`src/rtl/pc_sequencer.sv`:
```
// Program-counter sequencer for the fetch stage: boot/run/halt control, trap entry/return,
// redirects with misalignment trapping. Optional return-address stack under `PC_SEQ_RAS_EN.
//
// state  | meaning
// BOOT   | first cycle after reset, controls ignored, PC = RESET_VECTOR
// RUN    | fetching, next PC chosen by priority
// HALTED | PC frozen, only trap_i or resume_i leave
module pc_sequencer #(
  parameter int              XLEN         = 32,
  parameter logic [XLEN-1:0] RESET_VECTOR = 'h0040_0000,
  parameter logic [XLEN-1:0] TRAP_VECTOR  = 'h0040_0180,
  parameter int              INSTR_BYTES  = 4,
  parameter int              RAS_DEPTH    = 4
) (
  input  logic            clk,
  input  logic            rst,
  input  logic            stall_i,
  input  logic            halt_i,
  input  logic            resume_i,
  input  logic            redirect_valid_i,
  input  logic [XLEN-1:0] redirect_target_i,
  input  logic            trap_i,
  input  logic            trap_ret_i,
  input  logic            call_i,
  input  logic [XLEN-1:0] link_addr_i,
  input  logic            ret_i,
  output logic [XLEN-1:0] pc_o,
  output logic [XLEN-1:0] pc_plus_o,
  output logic [XLEN-1:0] epc_o,
  output logic            fetch_valid_o,
  output logic            misaligned_o,
  output logic            ras_empty_o
);

  localparam int OFF_W = $clog2(INSTR_BYTES);

  typedef enum logic [1:0] {BOOT, RUN, HALTED} state_t;

  state_t          state, state_nxt;
  logic [XLEN-1:0] pc_nxt, epc_nxt;
  logic            mis_nxt;
  logic            target_mis;
  logic            ras_hit;
  logic            ras_pop;
  logic [XLEN-1:0] ras_top;

  assign pc_plus_o     = pc_o + XLEN'(INSTR_BYTES);
  assign fetch_valid_o = (state == RUN);
  assign target_mis    = |redirect_target_i[OFF_W-1:0];

  always_ff @(posedge clk) begin
    if (!rst) begin
      state        <= BOOT;
      pc_o         <= RESET_VECTOR;
      epc_o        <= '0;
      misaligned_o <= 1'b0;
    end else begin
      state        <= state_nxt;
      pc_o         <= pc_nxt;
      epc_o        <= epc_nxt;
      misaligned_o <= mis_nxt;
    end
  end

  // Halt only wins over sequential flow, stall and RAS returns; control transfers beat it.
  always_comb begin
    state_nxt = state;
    pc_nxt    = pc_o;
    epc_nxt   = epc_o;
    mis_nxt   = 1'b0;
    ras_pop   = 1'b0;
    case (state)
      BOOT: state_nxt = RUN;
      RUN: begin
        if (trap_i) begin
          pc_nxt  = TRAP_VECTOR;
          epc_nxt = pc_o;
        end else if (trap_ret_i) begin
          pc_nxt = epc_o;
        end else if (redirect_valid_i && !target_mis) begin
          pc_nxt = redirect_target_i;
        end else if (redirect_valid_i) begin
          pc_nxt  = TRAP_VECTOR;
          epc_nxt = redirect_target_i;
          mis_nxt = 1'b1;
        end else if (halt_i) begin
          state_nxt = HALTED;
        end else if (ret_i && ras_hit) begin
          pc_nxt  = ras_top;
          ras_pop = 1'b1;
        end else if (!stall_i) begin
          pc_nxt = pc_plus_o;
        end
      end
      HALTED: begin
        if (trap_i) begin
          pc_nxt    = TRAP_VECTOR;
          epc_nxt   = pc_o;
          state_nxt = RUN;
        end else if (resume_i) begin
          state_nxt = RUN;
        end
      end
      default: state_nxt = BOOT;
    endcase
  end

`ifdef PC_SEQ_RAS_EN
  localparam int PTR_W = (RAS_DEPTH > 1) ? $clog2(RAS_DEPTH) : 1;
  localparam int CNT_W = $clog2(RAS_DEPTH + 1);

  logic [XLEN-1:0]  ras_mem [RAS_DEPTH];
  logic [PTR_W-1:0] sp, sp_inc, sp_dec;
  logic [CNT_W-1:0] cnt;
  logic             ras_push;

  assign ras_push    = call_i && !trap_i && (state != BOOT);
  assign sp_inc      = (sp == PTR_W'(RAS_DEPTH - 1)) ? '0 : sp + 1'b1;
  assign sp_dec      = (sp == '0) ? PTR_W'(RAS_DEPTH - 1) : sp - 1'b1;
  assign ras_hit     = (cnt != '0);
  assign ras_top     = ras_mem[sp];
  assign ras_empty_o = (cnt == '0);

  // sp points at the top entry; a full push overwrites the oldest slot by wrapping.
  always_ff @(posedge clk) begin
    if (!rst) begin
      sp  <= '0;
      cnt <= '0;
    end else if (ras_push && !ras_pop) begin
      sp <= sp_inc;
      if (cnt != CNT_W'(RAS_DEPTH)) cnt <= cnt + 1'b1;
    end else if (ras_pop && !ras_push) begin
      sp  <= sp_dec;
      cnt <= cnt - 1'b1;
    end
  end

  always_ff @(posedge clk) begin
    if (rst && ras_push) begin
      if (ras_pop) ras_mem[sp] <= link_addr_i;
      else         ras_mem[sp_inc] <= link_addr_i;
    end
  end
`else
  logic unused_ras;
  assign unused_ras  = ^{call_i, ret_i, link_addr_i, ras_pop};
  assign ras_hit     = 1'b0;
  assign ras_top     = '0;
  assign ras_empty_o = 1'b1;
`endif

endmodule

```
`config.mk`:
```
export PLATFORM = asap7
export DESIGN_NAME = pc_sequencer
export DESIGN_NICKNAME = d
export VERILOG_FILES = /design/src/rtl/pc_sequencer.sv
export SDC_FILE = /design/constraint.sdc
export NUM_CORES = 1
export LEC_CHECK = 0
export BUFFER_PORTS_ARGS = -buffer_cell BUFx4_ASAP7_75t_R
export CAP_MARGIN = 20
export CORE_MARGIN = 1
export CORE_UTILIZATION = 52
export CORNER = TC
export DETAILED_ROUTE_END_ITERATION = 6
export PLACE_DENSITY_LB_ADDON = 0.25
export SYNTH_ARGS = -nofsm -noshare
export SYNTH_HDL_FRONTEND = slang
export SYNTH_SLANG_ARGS = --single-unit
```
`constraint.sdc`:
```
# times in ps, capacitances in fF
create_clock -name clk -period 392 [get_ports clk]
set_input_delay 78.4 -clock clk [delete_from_list [all_inputs] [get_ports clk]]
set_output_delay 78.4 -clock clk [all_outputs]
set_load 5 [all_outputs]
```
# After elaboration in Yosys (flattened, before gate mapping)
# Index checks and enable logic that the tools add are counted.
[totals]
ff_bits = 67
input_bits = 74
[classes]
addsub = 1
n_eq_ne = 14
n_mux = 23
bitwise = 2
n_reduce_logical = 9
[op_table]
columns = ["operator", "count"]
rows = [
  ["$mux 32", 12],
  ["$pmux 32 s2", 2],
  ["$add 32x3->32 const B", 1],
  ["$mux 2", 7],
  ["$ne 2x2->1 const B", 6],
  ["$ne 3x3->1 const B", 4],
  ["$ne 6x5->1 const B", 2],
  ["$pmux 2 s3", 1],
  ["$reduce_and 6->1", 1],
  ["$reduce_and 5->1", 1],
  ["$reduce_or 5->1", 1],
  ["$reduce_and 4->1", 1],
  ["$eq 2x1->1 const B", 1],
  ["$eq 2x2->1 const B", 1],
  ["$logic_not 2->1", 1],
  ["$not 1->1", 2],
  ["$reduce_bool 2->1", 1],
  ["$reduce_or 2->1", 1],
  ["$logic_and 1x1->1", 1],
  ["$logic_not 1->1", 1],
  ["$mux 1", 1],
]

# Logic depth before layout (Yosys ltp)
# Gate-level depths: netlist of the first run.
[logic_depth]
word_depth = 8
mapped_depth = 9
depth_no_buf = 6

# Worst setup path after synthesis of the first run
# Ideal clock, no wire load.
[synth_timing]
kind = "flip-flop to output port"
startpoint = "register pc_o[2]"
endpoint = "output pc_plus_o[27]"
arrival_time_ps = 326.5
t_required_ps = 313.6
slack_ps = -12.9
path_stages_with_launch = 6
path_buffers = 0
path_cell_list = "DFFHQNx1 OR5x1 OR4x2 OR4x1 OR3x1 AOI21x1"
[synth_between]
elab_chain_cells = 1
[synth_rtl]
columns = ["element", "line_no", "text"]
rows = [
  ["from (decl)", "27", "output logic [XLEN-1:0] pc_o,"],
  ["from (signal assigned)", "59", "pc_o <= pc_nxt;"],
  ["$add 32x3->32", "47", "assign pc_plus_o = pc_o + XLEN'(INSTR_BYTES);"],
  ["to (decl)", "28", "output logic [XLEN-1:0] pc_plus_o,"],
]
# No other way between the ends.

# Final worst setup path of the first run
[layout_timing]
startpoint = "register pc_o[5]"
endpoint = "output pc_plus_o[29]"
# Same word-level chain as after synthesis.

==> flow_summary.yaml, run 1 <==
setup_path:
  rr_startpoint: "pc_o[5]"
  required_ps: 314
  end_kind: "output port"
  r2r_slack_ps: 54
  setup.worst_path.start: "pc_o[5]"
  cp_max_fo: 4
  start_kind: "flop"
  crit_arrival_ps: 361
  critPathKind: "reg2out"
die:
  core_area_sq_um: 119.0
  num_rows: 40
  dieArea_sq_um: 171.2
  dieHeight_um: 13.08
  initial_core_util_pct: 53.70
  die_width_um: 13.08
  io_pins: 173
sta:
  max_freq_ghz: 2.276
  final-hold-violation-count: 0
  worst_slack_ps: -47.46
  skew_ps: 3.956
  max_slew_margin_pct: 54.21
  slew_viol_final: 0
  rsz0062_at_grt: "true"
  fin_crit_sh_pct: 112.1
  finalSetupTns_ps: -658.8
  worst_slew_pin_slew_ps: 146.5
  period_minus_slack_ps: 439.5
  setup_viol: 20
grt:
  grt_pass1_wl_mm: 2.606
  grt_max_degree: 64
  grt_overflow_total: 0
  grt_pass1_vias: 5379
  track_usage_pct: 11.92
cts:
  cts.path.max_buffers: 2
  ctsHoldBuffers: 0
  cts.clk_slew.worst_paths_ps: 22
  htree_num_levels: 3
  clockRootBuffer: "BUFx4"
  clkSinkCount: 67
  numCtsBuffers: 9
  cts_tree: "built"
  clk_latency_ps: 62
power_and_ir_drop:
  powerDensity_nw_per_um2: 6039
  p_leak_nw: 92.89
  irDropWorstVdd_v: 0.003467
drt:
  drt-total-wl_mm: 1.686
  num_vias: 5803
  wl_m3_um: 783
  wl_m4_um: 232
  drtIter0Drc: 125
  wl_per_cell_um: 2.178
  ant_nets: 0
  firstDrtPassIters: 4
  wl_m2_um: 585
  drc: 0
  viasPerCell: 7.497
final_layout:
  diodes: 0
  n_fill_cell: 652
  final_util_pct: 70.60
  drive_gt1_share_pct: 51.15
  syn_to_final_growth_pct: 31.47
  regArea_sq_um: 19.55
  final_area_sq_um: 84.00
  nNetsFinal: 763
  multi_input_area_sq_um: 37.86
yosys:
  async_reset_ff_share_pct: 0
  synth_cells: 537
  ys_ff_latch: 67
  synth_area_sq_um: 63.89
  synth_cell_types: 36
  synth_flop_cell: "DFFHQNx1"
  avgSynthCellArea_sq_um: 0.1190
  ys.warnings.count: 1
  syn_nets: 611
  seq_area_frac_synth_pct: 30.58
run_status:
  status: "finished with violations"
  violations: "setup timing"
placed_design:
  portBuffers: 137
  place_ws_ps: 16.65
  dp_hpwl_mm: 1.245
  placed_area_sq_um: 80.50
  place_congestion: 0.5665
min_path:
  hp-start: "resume_i"
  hp-class: "in2reg"
flow_run:
  cap_violations: 0
metrics by stage:
| stage | std cells | total power, mW | hold WS [ps] |
|---|---|---|---|
| final | 774 | 0.5072 | 53.91 |
| after global routing | 774 | 0.5206 | 51.22 |
| after CTS | 771 | 0.5078 | 52.28 |
| after detailed placement | 750 | 0.3763 | 76.95 |
| after global placement | 750 | 0.3753 | 77.74 |
| after floorplan | 537 | 0.3322 | 74.38 |
layout by cell type, fill, tap and decap left out, types with 6 or more instances in the layout:
| master | synthesis | routed |
|---|---|---|
| AND2x2 | 21 | 21 |
| AND3x1 | 11 | 11 |
| AO21x1 | 21 | 20 |
| AO222x2 | 15 | 15 |
| AO32x1 | 30 | 30 |
| AOI21x1 | 9 | 9 |
| BUFx3 | 1 | 44 |
| BUFx4 | 0 | 124 |
| BUFx6f | 1 | 25 |
| DFFHQNx1 | 67 | 66 |
| INVx1 | 74 | 73 |
| NAND2x1 | 68 | 68 |
| NOR2x1 | 11 | 10 |
| OA211x2 | 33 | 33 |
| OA21x2 | 49 | 49 |
| OR2x2 | 7 | 7 |
| OR3x1 | 20 | 19 |
| OR4x1 | 9 | 9 |
| OR5x1 | 6 | 6 |
| XNOR2x2 | 15 | 15 |
report_power, final:
part           switching [mW]  internal [mW]  leakage [nW]
combinational          0.0773         0.0692          76.0
clock                  0.0695         0.0674          1.87
sequential            0.00826          0.215          15.0
total                   0.155          0.352          92.9
cell usage after synthesis, types with 2 or more instances:
master	instances	area [sq um]
AND2x2	21	1.837
AND3x1	11	0.9623
AO21x1	21	1.837
AO222x2	15	2.624
AO22x2	2	0.2916
AO32x1	30	3.499
AOI21x1	9	1.050
AOI22x1	3	0.4374
BUFx2	42	3.062
DFFHQNx1	67	19.54
INVx1	74	3.237
NAND2x1	68	5.949
NOR2x1	11	0.9623
OA211x2	33	3.849
OA21x2	49	5.001
OA222x2	2	0.3499
OA22x2	2	0.2916
OAI21x1	5	0.5832
OR2x2	7	0.6124
OR3x1	20	1.750
OR4x1	9	0.9185
OR5x1	6	0.6998
XNOR2x1	3	0.5249
XNOR2x2	15	2.406
routing by layer:
metal / global-route usage (%) / vias to the layer above / share of wire (%)
M6: 0 / 0 / 0
M2: 26.79 / 3065 / 35
M7: 0 / - / 0
M1: - / 2197 / -
M5: 4.183 / 0 / 5.0
M4: 4.099 / 86 / 14
M3: 23.35 / 455 / 46
cell families after synthesis:
logic type | share of synthesized area (%)
other | 0.06846
AND/OR/NAND/NOR | 22.25
XOR/XNOR | 4.838
AO/OA/AOI/OAI | 32.04
buffers and inverters | 10.22
flip-flops | 30.58
registers in the layout, summed over array words and instances, names as in the netlist:
register,count
epc_o,32
misaligned_o,1
pc_o,32
state,2
path summary, 6_finish.rpt:
kind,end,depth (start not counted)
max,pc_plus_o[29],6
min,state[1],3
max reg2reg,pc_o[14],8
min reg2reg,pc_o[0],2
worst max-delay path, stage by stage, from the launching register on:
cell,delay [ps]
DFFHQNx1,56
OR5x1,56
OR4x2,56
OR3x1,43
OR3x1,40
AND2x2,26
BUFx6f,19
cell type report:
class                      count  share of cell area (%)
sequential                    67                   23.28
clock inverter                 1                 0.08679
tap                           80                   2.777
multi-input combinational    351                   45.08
inverter                      74                   3.871
timing repair buffer         185                   23.03
clock buffer                  15                   1.823
tie                            1                 0.05207
timing repair:
item | in CTS | in global routing
pin swaps | 13 | 6
setup buffers | 5 | 3
setup endpoints to repair | 21 | 24
gates resized for setup | 46 | 5
No activity file was read; power rests on OpenSTA's default activity.
==> run 2: changes to the inputs <==
--- a/config.mk
+++ b/config.mk
@@ -12,6 +12,7 @@
 export CORNER = TC
 export DETAILED_ROUTE_END_ITERATION = 6
 export PLACE_DENSITY_LB_ADDON = 0.25
+export SKIP_CTS_REPAIR_TIMING = 1
 export SYNTH_ARGS = -nofsm -noshare
 export SYNTH_HDL_FRONTEND = slang
 export SYNTH_SLANG_ARGS = --single-unit
==> flow_summary.yaml, run 2 (synthesis gave the netlist of run 1 again) <==
run_status:
  status: "finished with violations"
  violations: "setup timing"
sta:
  period_minus_slack_ps: 443.9
  fin_crit_sh_pct: 113.2
  rsz0062_at_grt: "true"
  setup_viol: 22
  skew_ps: 3.964
  worst_slew_pin_slew_ps: 140.6
  slew_viol_final: 0
  hold_slack_ps: 53.48
  worst_slack_ps: -51.93
  final-hold-violation-count: 0
  max_freq_ghz: 2.253
  max_slew_margin_pct: 56.07
final_layout:
  syn_to_final_growth_pct: 30.74
  diodes: 0
  n_fill_cell: 666
  nNetsFinal: 761
  mostFrequentLayoutCell: "BUFx4"
  multi_input_area_sq_um: 37.81
  regArea_sq_um: 19.55
  top_regs: "epc_o: 32 flops, pc_o: 32 flops, state: 2 flops"
  final_cell_mix: "BUFx4, INVx1, NAND2x1"
  final_area_sq_um: 83.53
  drive_gt1_share_pct: 50.87
grt:
  grt_pass1_vias: 5328
  grt_overflow_total: 0
  track_usage_pct: 11.78
  grt_max_degree: 64
  grt_pass1_wl_mm: 2.574
power_and_ir_drop:
  p_leak_nw: 91.58
  powerDensity_nw_per_um2: 6079
  irDropWorstVdd_v: 0.003439
setup_path:
  crit_arrival_ps: 366
  required_ps: 314
  cp_max_fo: 4
  start_kind: "flop"
  critPathKind: "reg2out"
  end_kind: "output port"
cts:
  cts.clk_slew.worst_paths_ps: 23
  cts.path.max_buffers: 2
  clockRootBuffer: "BUFx4"
  clkSinkCount: 67
  numCtsBuffers: 9
  cts_tree: "built"
  htree_num_levels: 3
  clk_latency_ps: 62
placed_design:
  placed_area_sq_um: 80.50
  place_ws_ps: 16.65
  place_congestion: 0.5665
  dp_hpwl_mm: 1.245
  portBuffers: 137
die:
  initial_core_util_pct: 53.70
  dieHeight_um: 13.08
  num_rows: 40
  core_area_sq_um: 119.0
  io_pins: 173
  die_width_um: 13.08
  dieArea_sq_um: 171.2
drt:
  drtIter0Drc: 115
  drt-total-wl_mm: 1.683
  wl_per_cell_um: 2.180
  wl_m2_um: 594
  ant_nets: 0
  firstDrtPassIters: 4
  num_vias: 5810
  viasPerCell: 7.526
  wl_m3_um: 777
  wl_m4_um: 228
  drc: 0
min_path:
  hp-class: "in2reg"
flow_run:
  cap_violations: 0
[run 2: cell count changes in the layout (fill, tap and decap cells not counted), sizes merged]
cell,delta
BUF,-2
[run 2: path summary, 6_finish.rpt]
kind              depth (start not counted)     start  slack, ps             to
setup reg to reg                          7   pc_o[2]         52       pc_o[24]
hold reg to reg                           2   pc_o[0]         79        pc_o[0]
hold / removal                            3  resume_i         53       state[1]
setup / recovery                          6   pc_o[2]        -52  pc_plus_o[29]
[run 2: worst max-delay path: stages, from the launching register on]
cell and delay [ps]:
DFFHQNx2 63, OR5x1 56, OR4x2 55, OR3x1 43, OR3x1 40, AND2x2 26, BUFx6f 20
[run 2: layout make-up]
| class | instances | area share, % |
|---|---|---|
| Tap cell | 80 | 2.793 |
| Inverter | 74 | 3.892 |
| Sequential cell | 67 | 23.41 |
| Clock buffer | 15 | 1.833 |
| Timing Repair Buffer | 183 | 22.67 |
| Tie cell | 1 | 0.05237 |
| Multi-Input combinational cell | 351 | 45.26 |
| Clock inverter | 1 | 0.08728 |
[run 2: metrics by stage]
stage	total power, mW	utilization, %	cells	TNS [ps]
after global placement	0.3753	67.66	750	0
after global routing	0.5206	70.21	772	-950.7
final	0.5078	70.21	772	-768.8
after floorplan	0.3322	-	537	-10.14
after CTS	0.5064	69.01	766	-837.5
after detailed placement	0.3763	67.66	750	0
[run 2: per-layer routing]
| metal | track usage [%] | part of all wire, % |
|---|---|---|
| M6 | 0 | 0 |
| M4 | 4.004 | 14 |
| M2 | 26.72 | 35 |
| M5 | 4.330 | 4.9 |
| M7 | 0 | 0 |
| M3 | 22.73 | 46 |
[run 2: power by group]
| part | switching [mW] | internal [mW] |
|---|---|---|
| Combinational | 0.0774 | 0.0690 |
| Sequential | 0.00825 | 0.215 |
| Clock | 0.0702 | 0.0674 |
| Total | 0.156 | 0.352 |
==> run 3: changes to the inputs <==
--- a/config.mk
+++ b/config.mk
@@ -7,8 +7,7 @@
 export LEC_CHECK = 0
 export BUFFER_PORTS_ARGS = -buffer_cell BUFx4_ASAP7_75t_R
 export CAP_MARGIN = 20
-export CORE_MARGIN = 1
-export CORE_UTILIZATION = 52
+export CORE_UTILIZATION = 50
 export CORNER = TC
 export DETAILED_ROUTE_END_ITERATION = 6
 export PLACE_DENSITY_LB_ADDON = 0.25
==> flow_summary.yaml, run 3 (synthesis gave the netlist of run 1 again) <==
grt:
  track_usage_pct: 11.72
  grt_pass1_vias: 5458
  grt_max_degree: 64
  grt_overflow_total: 0
  grt_pass1_wl_mm: 2.677
setup_path:
  cp_max_fo: 5
  reg2regPathDepth: 10
  cpMaxStageDelayCell: "OR4x2"
  rr_startpoint: "pc_o[6]"
  crit_chain: "OR5x1, OR4x2, BUFx6f, BUFx6f, BUFx6f, OR2x2, XNOR2x2, BUFx6f"
  crit_arrival_ps: 365
  r2r_end: "pc_o[15]"
  start_kind: "flop"
  max_stage_delay_ps: 57
  cp_top_family: "simple AND/OR/NAND/NOR gates"
  r2r_slack_ps: 43
  required_ps: 314
  crit_buf_inv: 4
  cp_common_cell: "BUFx6f"
  critPathKind: "reg2out"
  end_kind: "output port"
final_layout:
  final_cell_mix: "BUFx4, INVx1, NAND2x1"
  nNetsFinal: 765
  top_regs: "epc_o: 32 flops, pc_o: 32 flops, state: 2 flops"
  syn_to_final_growth_pct: 31.93
  mostFrequentLayoutCell: "BUFx4"
  diodes: 0
  drive_gt1_share_pct: 50.86
power_and_ir_drop:
  irDropWorstVdd_v: 0.003775
  powerDensity_nw_per_um2: 6189
  power_uw: 521.6
  p_leak_nw: 93.19
min_path:
  min_delay_path_depth: 3
  hp-class: "in2reg"
  hold_path_end: "state[1]"
  hp-start: "resume_i"
sta:
  worst_slack_ps: -51.83
  slew_viol_final: 0
  max_slew_margin_pct: 62.53
  finalSetupTns_ps: -697.9
  skew_ps: 3.526
  final-hold-violation-count: 0
  fin_crit_sh_pct: 113.2
  rsz0062_at_grt: "true"
  worst_slew_pin_slew_ps: 119.9
  max_freq_ghz: 2.253
  period_minus_slack_ps: 443.8
  setup_viol: 20
drt:
  wl_m4_um: 209
  num_vias: 5829
  wl_m2_um: 634
  drtIter0Drc: 92
  wl_per_cell_um: 2.242
  drc: 0
  drt-total-wl_mm: 1.744
  firstDrtPassIters: 4
  viasPerCell: 7.492
  wl_m3_um: 828
  ant_nets: 0
cts:
  cts.path.max_buffers: 2
  clockRootBuffer: "BUFx4"
  cts.clk_slew.worst_paths_ps: 22
  clk_latency_ps: 63
  numCtsBuffers: 9
  cts_tree: "built"
  htree_num_levels: 3
  clkSinkCount: 67
die:
  dieHeight_um: 13.30
  num_rows: 41
  core_area_sq_um: 124.3
  die_width_um: 13.30
  initial_core_util_pct: 51.38
  io_pins: 173
  dieArea_sq_um: 177.0
placed_design:
  place_ws_ps: 6.419
  portBuffers: 137
  dp_hpwl_mm: 1.273
  place_congestion: 0.5772
run_status:
  status: "finished with violations"
  violations: "setup timing"
flow_run:
  cap_violations: 0
-- run 3: cell count changes in the layout (fill, tap and decap cells not counted) --
cell	delta
BUFx10	+1
BUFx4f	+2
INVx1	+1
OR3x1	+1
BUFx6f	+3
INVx3	-1
OR3x2	-1
BUFx2	-1
INVx2	-1
-- run 3: through the flow --
| step | instances | hold WS, ps | area, sq um | util [%] |
|---|---|---|---|---|
| 2_1_floorplan | 537 | 74.38 | 63.90 | - |
| 3_3_place_gp | 752 | 77.80 | 80.61 | 64.83 |
| 3_5_place_dp | 752 | 78.01 | 80.61 | 64.83 |
| 4_1_cts | 768 | 48.50 | 82.39 | 66.26 |
| 5_1_grt | 778 | 47.79 | 84.29 | 67.79 |
| 6_report | 778 | 50.68 | 84.29 | 67.79 |
-- run 3: layout make-up --
class	instances	area [sq um]
clock buffers	16	1.779
flip-flops and latches	67	19.55
inverters	74	3.237
fillers	668	40.05
tie cells	1	0.04374
repair buffers	187	19.49
multi-input cells	351	37.79
well taps	82	2.391
-- run 3: worst register-to-register path, stage by stage, from the launching register on --
cell and delay, ps:
DFFHQNx1 55, OR5x1 55, OR4x2 58, BUFx6f 25, BUFx6f 17, BUFx6f 17
OR2x2 25, BUFx3 20, OR3x1 28, AO21x1 23, AOI21x1 12
-- run 3: power by group --
group / leakage [nW] / internal (mW) / switching [mW]
Sequential: 15.0 / 0.215 / 0.00816
Clock: 2.17 / 0.0791 / 0.0717
Combinational: 76.0 / 0.0692 / 0.0779
-- run 3: worst max-delay path by stage --
stage,from,to,depth (start not counted)
floorplan,pc_o[2],pc_plus_o[27],5
global placement,pc_o[6],pc_plus_o[26],6
detailed placement,pc_o[5],pc_plus_o[26],6
CTS,pc_o[5],pc_plus_o[26],6
global route,pc_o[5],pc_plus_o[24],6
finish,pc_o[6],pc_plus_o[15],8
-- run 3: per-layer routing --
metal / vias up / global-route usage [%] / part of all wire, %
M4: 86 / 3.289 / 12
M2: 3045 / 26.87 / 36
M7: - / 0 / 0
M3: 498 / 22.99 / 47
M6: 0 / 0 / 0
M5: 0 / 4.383 / 4.1
M1: 2200 / - / -
